File: src/rtl/hdbn_encoder.sv
// HDBn / AMI line encoder: NRZ bits are tagged through a ZERO_RUN-deep delay
// line so a B pulse can be retro-fitted ahead of a V, then given polarity on exit.
module hdbn_encoder #(
   parameter int ZERO_RUN = 4,
   parameter int MODE     = 0
) (
   input  logic       clk,
   input  logic       reset,
   input  logic       din_valid,
   input  logic       din,
   output logic       dout_valid,
   output logic [1:0] dout,
   output logic       dout_v,
   output logic       dout_b
);

   if (ZERO_RUN < 2 || ZERO_RUN > 8) begin : g_bad_zero_run
      $error("hdbn_encoder: ZERO_RUN must be within 2..8");
   end
   if (MODE < 0 || MODE > 1) begin : g_bad_mode
      $error("hdbn_encoder: MODE must be 0 or 1");
   end

   typedef enum logic [1:0] {
      SYM_ZERO = 2'd0,
      SYM_MARK = 2'd1,
      SYM_B    = 2'd2,
      SYM_V    = 2'd3
   } sym_t;

   localparam logic [3:0] RUN_LEN = ZERO_RUN[3:0];

   sym_t                tag_q [ZERO_RUN];
   logic [ZERO_RUN-1:0] vld_q;
   logic [3:0]          cnt_q, cnt_d;
   logic                par_q, par_d;
   logic                last_neg_q, last_neg_d;
   sym_t                in_tag;
   sym_t                oldest;
   logic                sub_b;
   logic                out_pulse;
   logic                out_neg;

   always_comb begin
      in_tag = din ? SYM_MARK : SYM_ZERO;
      cnt_d  = cnt_q;
      par_d  = par_q;
      sub_b  = 1'b0;
      if (MODE == 0) begin
         if (din) begin
            cnt_d = '0;
            par_d = ~par_q;
         end else if (cnt_q + 4'd1 == RUN_LEN) begin
            in_tag = SYM_V;
            cnt_d  = '0;
            par_d  = 1'b0;
            sub_b  = ~par_q;
         end else begin
            cnt_d = cnt_q + 4'd1;
         end
      end
   end

   // V repeats the last polarity; MARK and B alternate it.
   always_comb begin
      oldest     = tag_q[ZERO_RUN-1];
      out_pulse  = (oldest != SYM_ZERO);
      out_neg    = (oldest == SYM_V) ? last_neg_q : ~last_neg_q;
      last_neg_d = out_pulse ? out_neg : last_neg_q;
   end

   always_ff @(posedge clk) begin
      if (reset) begin
         for (int unsigned i = 0; i < ZERO_RUN; i++) begin
            tag_q[i] <= SYM_ZERO;
         end
         vld_q      <= '0;
         cnt_q      <= '0;
         par_q      <= 1'b0;
         last_neg_q <= 1'b1;
         dout_valid <= 1'b0;
         dout       <= 2'b00;
         dout_v     <= 1'b0;
         dout_b     <= 1'b0;
      end else if (din_valid) begin
         tag_q[0] <= in_tag;
         for (int unsigned i = 1; i < ZERO_RUN; i++) begin
            tag_q[i] <= tag_q[i-1];
         end
         // The first zero of the run sits one slot short of the exit when V enters.
         if (sub_b) begin
            tag_q[ZERO_RUN-1] <= SYM_B;
         end
         vld_q      <= {vld_q[ZERO_RUN-2:0], 1'b1};
         cnt_q      <= cnt_d;
         par_q      <= par_d;
         last_neg_q <= last_neg_d;
         dout_valid <= vld_q[ZERO_RUN-1];
         dout       <= out_pulse ? (out_neg ? 2'b11 : 2'b01) : 2'b00;
         dout_v     <= (oldest == SYM_V);
         dout_b     <= (oldest == SYM_B);
      end else begin
         dout_valid <= 1'b0;
         dout       <= 2'b00;
         dout_v     <= 1'b0;
         dout_b     <= 1'b0;
      end
   end

endmodule
File: config.mk
export PLATFORM = asap7
export DESIGN_NAME = hdbn_encoder
export DESIGN_NICKNAME = d
export VERILOG_FILES = /design/src/rtl/hdbn_encoder.sv
export SDC_FILE = /design/constraint.sdc
export NUM_CORES = 1
export LEC_CHECK = 0
export BUFFER_PORTS_ARGS = -buffer_cell BUFx2_ASAP7_75t_R
export CORE_MARGIN = 1.5
export CORE_UTILIZATION = 55
export CORNER = TC
export DETAILED_ROUTE_END_ITERATION = 8
export GPL_TIMING_DRIVEN = 0
export PLACE_DENSITY = 0.76
export SLEW_MARGIN = 25
export SYNTH_ARGS = -nofsm -noshare
export SYNTH_HDL_FRONTEND = slang
export SYNTH_SLANG_ARGS = --single-unit
export TNS_END_PERCENT = 20
File: constraint.sdc
# times in ps, capacitances in fF
create_clock -name clk -period 330 [get_ports clk]
set_clock_uncertainty 5 [all_clocks]
set_input_delay 16.5 -clock clk [delete_from_list [all_inputs] [get_ports clk]]
set_output_delay 16.5 -clock clk [all_outputs]
set_load 1 [all_outputs]
-- Word-level counts from Yosys, hierarchy flattened
Memory sizes are Yosys's and may differ from the RTL's.
Cells that the tools add are included.
- word-level logic and storage cells: 53
- input port bits: 4
- bits in registers: 15
- output and inout bits: 5
- memories kept: 1
- memory bits (writable): 8
- add/subtract/negate cells: 1
- bitwise logic cells: 9
- reduce and logical (&&, ||, !) cells: 6
- muxes and demuxes: 25
- eq/ne operators: 3
- memory list (name ; words ; width ; rd ports ; clocked after memory_dff ; wr ports ; line ; RTL):
    tag_q ; 4 ; 2 ; 4 ; 0 ; 4 ; 33 ; sym_t tag_q [ZERO_RUN];
- operators with widths (cell ; count):
    two-way mux 2 bit ; 8
    two-way mux 1 bit ; 15
    two-way mux 4 bit ; 2
    bitwise OR 1 bit ; 5
    adder 4 x 1 -> 4 bit, second input constant ; 1
    == test 2 bit, second input constant ; 2
    == test 4 x 3 -> 1 bit, second input constant ; 1
    inverter 1 bit ; 4
    AND reduction 2 bit ; 2
    nonzero test 2 bit ; 2
    OR reduction 3 bit ; 1
    OR reduction 2 bit ; 1

-- Depth between registers and ports, before layout
Gate-level depths: netlist of run 1.
- depth in word-level cells: 9
- gate-level depth with buffers: 5
- mapped depth without buffers: 4

-- Least setup slack after synthesis of run 1
Ideal clock, no wire load.
- path type: reg2reg
- start point: reg cnt_q[2]
- end point: mem tag_q[0][6] (netlist name)
- data required time: 318.7 ps
- stages on the path, launching flop included: 5
- slack: 135.7 ps
- path buffers: 0
- period minus slack after synthesis: 194.3 ps
- arrival: 183.0 ps
- setup time: 6.3 ps
- cell sequence: DFFHQNx1 > INVx2 > OR4x1 > OR3x1 > AO32x1
- RTL lines (item ; line ; RTL):
    from (decl) ; 35 ; logic [3:0] cnt_q, cnt_d;
    from (signal assigned) ; 95 ; cnt_q <= cnt_d;
    to (decl) ; 33 ;

==> results of run 1 <==
[cell families after synthesis]
group           Yosys count  share of synthesized area (%)
compound gates           25                           19.9
xor+xnor                  3                           3.40
buf+inv                  27                           10.2
flops                    23                           47.4
simple gates             30                           19.2
[state kept, by name, summed over array words and instances (netlist names)]
register,flops
dout,2
dout_v,1
vld_q,4
cnt_q,4
last_neg_q,1
par_q,1
dout_b,1
tag_q,8
dout_valid,1
[placed cells by master, fill, tap and decap left out]
cell,Yosys,final
NAND2x1,11,11
AND2x2,4,4
BUFx2,3,16
BUFx3,1,1
BUFx24,0,1
OR3x1,2,2
OR4x1,1,1
AND3x1,6,6
XOR2x2,1,1
INVx1,20,20
OR5x2,1,1
INVx2,2,2
NOR2x1,4,4
AO221x2,1,1
DFFHQNx1,23,23
AO32x1,2,2
OA211x2,8,8
AOI21x1,2,2
BUFx6f,1,1
AOI221x1,1,1
XNOR2x2,2,2
OAI21x1,1,1
AO21x1,6,6
AND4x2,1,1
OA21x2,4,4
[final timing paths]
check	slack [ps]	from	depth (start not counted)	to
worst max-delay path	122	cnt_q[2]	4	tag_q[0][7]
worst min-delay path	3	reset	4	tag_q[0][0]
worst max register to register	122	cnt_q[2]	4	tag_q[0][7]
worst min register to register	49	vld_q[3]	1	dout_valid
[through the flow]
step           worst slack (ps)  instance area [µm²]  hold slack (ps)
6_report                    122                 16.6             3.09
5_1_grt                     117                 16.6             1.68
4_1_cts                     123                 16.6             2.93
3_5_place_dp                127                 15.7             37.1
3_3_place_gp                127                 15.7             36.4
2_1_floorplan               136                 14.2             30.4
[critical path: cells and delay by family, from the launching register on]
family,cells,cell delay [ps]
AO/OA/AOI/OAI,1,17
buffers and inverters,1,13
flip-flops,1,76
AND/OR/NAND/NOR,2,82
[final cells by class]
| class | instances | share of cell area (%) |
|---|---|---|
| Buffer | 5 | 2.72 |
| Inverter | 22 | 5.98 |
| Sequential cell | 23 | 40.4 |
| Multi-Input combinational cell | 58 | 36.2 |
| Tap cell | 36 | 6.33 |
| Timing Repair Buffer | 10 | 4.39 |
| Clock buffer | 4 | 3.95 |
[where the power goes]
| part | switching [mW] | internal, mW |
|---|---|---|
| combinational | 0.00914 | 0.00963 |
| clock | 0.0267 | 0.0394 |
| sequential | 0.00267 | 0.0860 |
| total | 0.0385 | 0.135 |
[layer usage]
| metal | wire [µm] | vias to the layer above | global-route usage [%] |
|---|---|---|---|
| M7 | 0 | - | 0 |
| M6 | 0 | 0 | 0 |
| M5 | 3 | 0 | 0.945 |
| M4 | 13 | 6 | 1.80 |
| M3 | 97 | 28 | 7.69 |
| M2 | 96 | 492 | 9.85 |
| M1 | - | 380 | - |
[what timing repair did]
action	in CTS	in global routing
setup buffers	0	0
hold buffers	3	0
endpoints found under the hold margin	5	0
gates resized for setup	0	0
==> impl_metrics.tcl, run 1 <==
set metrics [dict create \
    status "finished clean" \
    fin_cells 158 \
    cts_buffer_depth 2 \
    cts.clk_slew.worst_paths_ps 40 \
    synth_most_common_cell "DFFHQNx1" \
    design.core.area_um2 24.4 \
    path_max_fanout 5 \
    regArea_um2 6.71 \
    drt_iter0_markers 33 \
    syn-mean-instance-area_um2 0.131 \
    setup_viol 0 \
    worstSetupPathType "flop to flop" \
    h-tree-depth 1 \
    ys_seq_elements 23 \
    p_per_area_nw_per_um2 10500 \
    port_buffers 7 \
    ys_types 24 \
    rows 18 \
    grt_pass1_wl_um 361 \
    slew_violations 0 \
    crit_slowest_cell "DFFHQNx1" \
    slowest_delay_ps 76 \
    yosysTopAreaCell "DFFHQNx1" \
    slew_headroom_pct 83.4 \
    synthFlopType "DFFHQNx1" \
    grt_max_degree 15 \
    syn_nets 112 \
    n_fill_cell 137 \
    worstPathArrival_ps 238 \
    gp_congestion 0.480 \
    n_antenna_cell 0 \
    clock_sinks 23 \
    final_nets 127 \
    synth_top_area_share_pct 47.4 \
    grt.total_usage_pct 4.15 \
    synth_common_cells "23 x DFFHQNx1, 20 x INVx1, 11 x NAND2x1" \
    vias 906 \
    cp.required_ps 360 \
    worstSetupStartpointType "flop" \
    period_share_pct 63.0 \
    die-area_um2 65.2 \
    synth_cells 108 \
    drc_errors 0 \
    grt_pass1_vias 841 \
    rsz0062_at_grt "false" \
    max_cap_violations 0 \
    wl_um 210 \
    fmax_mhz 4810 \
    min_period_ps 208 \
    drive_gt1_share_pct 35.2 \
    area_growth_pct 17.2 \
    cts_buffers 3 \
    peakVddDrop_uv 6280 \
    fin_util_pct 68.0 \
    viasPerCell 5.73 \
    clk_latency_ps 51 \
    p_leak_nw 13.9 \
    placed_cells 151 \
    grt_overflow 0 \
    yosysWarningCount 1 \
    ys_seq_area_share_pct 47.4 \
    place_hpwl_um 154 \
    die_h_um 8.07 \
    drtAntennaViolNets 0 \
    power_mw 0.173 \
    wl_per_cell_um 1.33 \
    initial_utilization_pct 58.0 \
    cts-root-buf "BUFx2" \
    cts_tree "built" \
    io_pins 9 \
    min_path_type "input pin to flop" \
    synth_area_leaders "DFFHQNx1 47%, NAND2x1 6.8%, OA211x2 6.6%" \
    crit_chain "INVx2, OR4x1, OR3x1, AOI221x1" \
    firstDrtPassIters 2 \
    multiInputGateArea_um2 6.01 \
    tns_ps 0 \
    async_reset_ff_share_pct 0 \
    worstMarginPinSlew_ps 53.0 \
    hold_viol 0 \
    fp.dieW_um 8.07 \
    netlist_area_um2 14.2 \
    cp-end-kind "flop" \
]
(Power assumes the default switching activity.)
==> run 2: changes to the inputs <==
--- a/config.mk
+++ b/config.mk
@@ -5,6 +5,7 @@
 export SDC_FILE = /design/constraint.sdc
 export NUM_CORES = 1
 export LEC_CHECK = 0
+export ABC_AREA = 1
 export BUFFER_PORTS_ARGS = -buffer_cell BUFx2_ASAP7_75t_R
 export CORE_MARGIN = 1.5
 export CORE_UTILIZATION = 55
==> constraint.sdc (replaced) <==
# times in ps, capacitances in fF
create_clock -name clk -period 210 [get_ports clk]
set_clock_uncertainty 5 [all_clocks]
set_input_delay 10.5 -clock clk [delete_from_list [all_inputs] [get_ports clk]]
set_output_delay 10.5 -clock clk [all_outputs]
set_load 1 [all_outputs]
==> impl_metrics.tcl, run 2 <==
set metrics [dict create \
    fin_ws_ps 19.2 \
    yosysTopAreaCell "DFFHQNx1" \
    ys_types 23 \
    clock_sinks 23 \
    reg_top3 "tag_q: 8 flops, cnt_q: 4 flops, vld_q: 4 flops" \
    n_antenna_cell 0 \
    synth_area_leaders "DFFHQNx1 46%, INVx1 6.0%, AO22x1 5.4%" \
    cts.clk_slew.worst_paths_ps 38 \
    r2r-start "cnt_q[0]" \
    crit_slowest_cell "DFFHQNx1" \
    min_period_ps 191 \
    dr_wl_m4_um 14 \
    path_buf_inv 0 \
    synth_most_common_cell "DFFHQNx1" \
    status "finished clean" \
    io_pins 9 \
    period_share_pct 90.8 \
    cp.required_ps 253 \
    final_nets 125 \
    min-delay-start "din_valid" \
    wl_per_cell_um 1.28 \
    synth_common_cells "23 x DFFHQNx1, 20 x INVx1, 7 x NOR2x1" \
    n_fill_cell 130 \
    place_hpwl_um 153 \
    slew_headroom_pct 82.9 \
    gp_congestion 0.468 \
    cts_resized 0 \
    route.m3.wl_um 97 \
    worstSetupPathType "flop to flop" \
    h-tree-depth 1 \
    die_h_um 8.15 \
    p_per_area_nw_per_um2 12900 \
    worstSetupStartpointType "flop" \
    grt_overflow 0 \
    place_area_um2 16.1 \
    cp-end-kind "flop" \
    netlist_area_um2 14.6 \
    pre_cts_ws_ps 23.3 \
    worstPathArrival_ps 234 \
    grt_pass1_vias 831 \
    cts_hold_buf 7 \
    clk_latency_ps 48 \
    synthFlopType "DFFHQNx1" \
    setup.worst_path.start "cnt_q[0]" \
    slew_violations 0 \
    ys_seq_area_share_pct 45.9 \
    yosysWarningCount 1 \
    drc_errors 0 \
    path_max_fanout 4 \
    grt.total_usage_pct 3.91 \
    die-area_um2 66.5 \
    initial_utilization_pct 58.6 \
    synth_cells 103 \
    rows 18 \
    grt_pass1_wl_um 339 \
    ys_seq_elements 23 \
    crit_chain "NOR2x2, NAND2x1, NAND2x1, AO21x2" \
    cts-root-buf "BUFx2" \
    largest_register "tag_q" \
    cts_buffer_depth 2 \
    final_area_um2 16.9 \
    rsz0062_at_grt "false" \
    worstMarginPinSlew_ps 54.7 \
    async_reset_ff_share_pct 0 \
    grt_max_degree 13 \
    mostFrequentLayoutCells "23 x DFFHQNx1, 20 x INVx1, 17 x BUFx2" \
    final_common_cell "DFFHQNx1" \
    cts_buffers 3 \
    port_buffers 6 \
    cts_tree "built" \
    design.core.area_um2 24.9 \
    drt_iter0_markers 29 \
    syn-mean-instance-area_um2 0.142 \
    fmax_mhz 5240 \
    m2Wirelength_um 82 \
    tns_ps 0 \
    hold_viol 0 \
    syn_nets 107 \
    vias 830 \
    drive_gt1_share_pct 30.0 \
    firstDrtPassIters 2 \
    drtAntennaViolNets 0 \
    wl_um 200 \
    synth_top_area_share_pct 45.9 \
    largest_reg_flops 8 \
    cts_setup_buffers 0 \
    cp_common_cell "NAND2x1" \
    setup_viol 0 \
    crit_family "flip-flops" \
    slowest_delay_ps 78 \
    viasPerCell 5.32 \
    min_path_type "input pin to flop" \
    whs_ps 2.02 \
    p_leak_nw 13.7 \
    peakVddDrop_uv 6290 \
    area_growth_pct 15.7 \
    max_cap_violations 0 \
    fp.dieW_um 8.15 \
]
-- run 2: cell types whose count changed after synthesis, moves of 4 or more --
cell     before  now
AND3x1        6    2
OA21x2        4    0
AO22x1        0    6
OA211x2       8    0
OAI22x1       0    4
NAND2x1      11    5
-- run 2: kinds of logic after synthesis --
group,after synthesis,synth area share (%)
buffers and inverters,25,10.6
flip-flops,23,45.9
AND/OR/NAND/NOR,30,22.2
XOR/XNOR,3,3.29
AO/OA/AOI/OAI,22,18.1
-- run 2: final cells by class --
class,count,area [µm²],area share (%)
tap,36,1.05,6.21
clock buffer,4,0.292,1.73
sequential,23,6.71,39.7
timing repair buffer,13,0.948,5.61
buffer,2,0.408,2.42
inverter,23,1.14,6.73
multi-input combinational,55,6.36,37.6
-- run 2: power by group --
group | internal, mW | switching [mW] | total [mW]
sequential | 0.133 | 0.00304 | 0.136
combinational | 0.0107 | 0.0141 | 0.0248
clock | 0.0195 | 0.0373 | 0.0568
-- run 2: routing by layer --
layer  track usage, %  share of wire [%]
M2               8.35                 41
M3               7.78                 49
M5               1.61                2.5
M4               1.34                7.0
M6                  0                  0
M7                  0                  0
-- run 2: through the flow --
| stage | total power [mW] | cells | utilization (%) |
|---|---|---|---|
| 6_report | 0.218 | 156 | 67.8 |
| 5_1_grt | 0.222 | 156 | 67.8 |
| 4_1_cts | 0.219 | 156 | 67.8 |
| 3_5_place_dp | 0.164 | 145 | 64.6 |
| 3_3_place_gp | 0.164 | 145 | 64.6 |
| 2_1_floorplan | 0.161 | 103 | - |
-- run 2: final timing paths --
path | to | slack (ps) | cells past startpoint
setup / recovery | tag_q[0][0] | 19 | 4
setup reg to reg | tag_q[0][0] | 19 | 4
hold reg to reg | tag_q[0][2] | 47 | 1
hold / removal | par_q | 2 | 5
-- run 2: worst min-delay path: stages --
cell and delay (ps):
BUFx2 14, BUFx6f 19, INVx5 9, NOR2x1 10, AOI21x1 10
==> run 3: changes to the inputs <==
--- a/config.mk
+++ b/config.mk
@@ -7,12 +7,15 @@
 export LEC_CHECK = 0
 export ABC_AREA = 1
 export BUFFER_PORTS_ARGS = -buffer_cell BUFx2_ASAP7_75t_R
+export CELL_PAD_IN_SITES_DETAIL_PLACEMENT = 1
+export CELL_PAD_IN_SITES_GLOBAL_PLACEMENT = 1
 export CORE_MARGIN = 1.5
-export CORE_UTILIZATION = 55
+export CORE_UTILIZATION = 47
 export CORNER = TC
 export DETAILED_ROUTE_END_ITERATION = 8
+export GPL_ROUTABILITY_DRIVEN = 1
 export GPL_TIMING_DRIVEN = 0
-export PLACE_DENSITY = 0.76
+export PLACE_DENSITY_LB_ADDON = 0.1
 export SLEW_MARGIN = 25
 export SYNTH_ARGS = -nofsm -noshare
 export SYNTH_HDL_FRONTEND = slang
==> impl_metrics.tcl, run 3 (same netlist as run 2, synthesis figures left out) <==
set metrics [dict create \
    status "finished clean" \
    reg2reg_depth 4 \
    cts_tree "built" \
    final_area_um2 17.0 \
    final_common_cell "DFFHQNx1" \
    drt_iter0_markers 26 \
    hold_viol 0 \
    grt_pass1_wl_um 364 \
    cp-end-kind "flop" \
    crit_slowest_cell "DFFHQNx1" \
    fin_ws_ps 18.7 \
    p_per_area_nw_per_um2 12800 \
    tns_ps 0 \
    worstSetupPathType "flop to flop" \
    max_cap_violations 0 \
    cts.clk_slew.worst_paths_ps 38 \
    io_pins 9 \
    vias 820 \
    hold_depth 5 \
    path_max_fanout 4 \
    mostFrequentLayoutCells "23 x DFFHQNx1, 20 x INVx1, 17 x BUFx2" \
    worstSetupStartpointType "flop" \
    slew_violations 0 \
    port_buffers 6 \
    min-delay-start "din_valid" \
    grt_pass1_vias 823 \
    cp.required_ps 253 \
    r2r-start "cnt_q[0]" \
    largest_reg_flops 8 \
    min_to "par_q" \
    p_leak_nw 13.7 \
    r2r_end "tag_q[0][0]" \
    cp_common_cell "NAND2x1" \
    gp_congestion 0.469 \
    firstDrtPassIters 2 \
    die_h_um 8.58 \
    min_path_type "input pin to flop" \
    crit_family "simple AND/OR/NAND/NOR gates" \
    slowest_delay_ps 78 \
    route.m3.wl_um 98 \
    design.core.area_um2 30.0 \
    crit_chain "NOR2x2, NAND2x1, NAND2x1, AO21x2" \
    die-area_um2 73.5 \
    multiInputGateArea_um2 6.36 \
    n_antenna_cell 0 \
    peakVddDrop_uv 8310 \
    viasPerCell 5.13 \
    place_area_um2 16.2 \
    period_share_pct 91.1 \
    grt.total_usage_pct 3.72 \
    dr_wl_m4_um 13 \
    drive_gt1_share_pct 30.0 \
    rows 20 \
    largest_register "tag_q" \
    regArea_um2 6.71 \
    grt_overflow 0 \
    fmax_mhz 5230 \
    drc_errors 0 \
    clock_sinks 23 \
    area_growth_pct 16.5 \
    min_period_ps 191 \
    rsz0062_at_grt "false" \
    grt_max_degree 13 \
    setup_viol 0 \
    worstMarginPinSlew_ps 54.8 \
    wl_um 207 \
    reg2reg_slack_ps 19 \
    n_fill_cell 212 \
    cts_buffer_depth 2 \
    initial_utilization_pct 48.6 \
    pre_cts_ws_ps 20.9 \
    drtAntennaViolNets 0 \
    cts-root-buf "BUFx2" \
    wl_per_cell_um 1.29 \
    path_buf_inv 0 \
    slew_headroom_pct 82.9 \
    worstPathArrival_ps 234 \
    final_nets 125 \
    h-tree-depth 1 \
    clk_latency_ps 48 \
    m2Wirelength_um 89 \
    cts_buffers 3 \
    place_hpwl_um 158 \
    cts_setup_buffers 0 \
    fp.dieW_um 8.58 \
    reg_top3 "tag_q: 8 flops, cnt_q: 4 flops, vld_q: 4 flops" \
]
==> run 3: cell counts in the layout (fill, tap and decap cells not counted) <==
No cell type changed its count.
==> run 3: worst max path at each step <==
stage              from           to  slack, ps  cells past startpoint
6_report       cnt_q[0]  tag_q[0][0]         19                      4
5_1_grt        cnt_q[0]  tag_q[0][6]         14                      4
4_1_cts        cnt_q[0]  tag_q[0][0]         18                      4
3_5_place_dp   cnt_q[0]        par_q         21                      4
3_3_place_gp   cnt_q[0]        par_q         26                      4
2_1_floorplan  cnt_q[0]  tag_q[0][6]         34                      4
==> run 3: layer usage <==
metal  global-route usage, %  part of all wire [%]  up-vias
M7                         0                     0        -
M6                         0                     0        0
M5                      1.59                   2.4        0
M4                      1.30                   6.3        6
M3                      6.98                    47       20
M2                      8.29                    43      435
M1                         -                     -      359
==> run 3: per-stage QoR <==
step                utilization [%]  cells  total power [mW]  hold WS (ps)
finish                         56.7    160             0.218         0.638
global route                   56.7    160             0.223         0.738
CTS                            56.7    160             0.219         0.790
detailed placement             54.0    149             0.164          23.4
global placement               54.0    149             0.164          23.1
floorplan                         -    103             0.161          21.5
==> run 3: tightest hold or removal path: stages <==
cell and delay (ps):
BUFx2 15, BUFx6f 19, INVx5 9, NOR2x1 10, AOI21x1 10
==> run 3: where the power goes <==
| part | switching, mW | internal [mW] |
|---|---|---|
| sequential | 0.00293 | 0.133 |
| combinational | 0.0139 | 0.0107 |
| clock | 0.0375 | 0.0195 |
| total | 0.0543 | 0.163 |
==> run 3: layout make-up <==
cell class                 instances  share of cell area (%)
buffer                             2                    2.40
multi-input combinational         55                    37.4
inverter                          23                    6.68
timing repair buffer              13                    5.57
sequential                        23                    39.4
tap                               40                    6.86
clock buffer                       4                    1.71
==> run 3: what timing repair did <==
| action | CTS | global route |
|---|---|---|
| endpoints found under the hold margin | 22 | 0 |
| hold buffers | 7 | 0 |
| resized for setup | 0 | 0 |
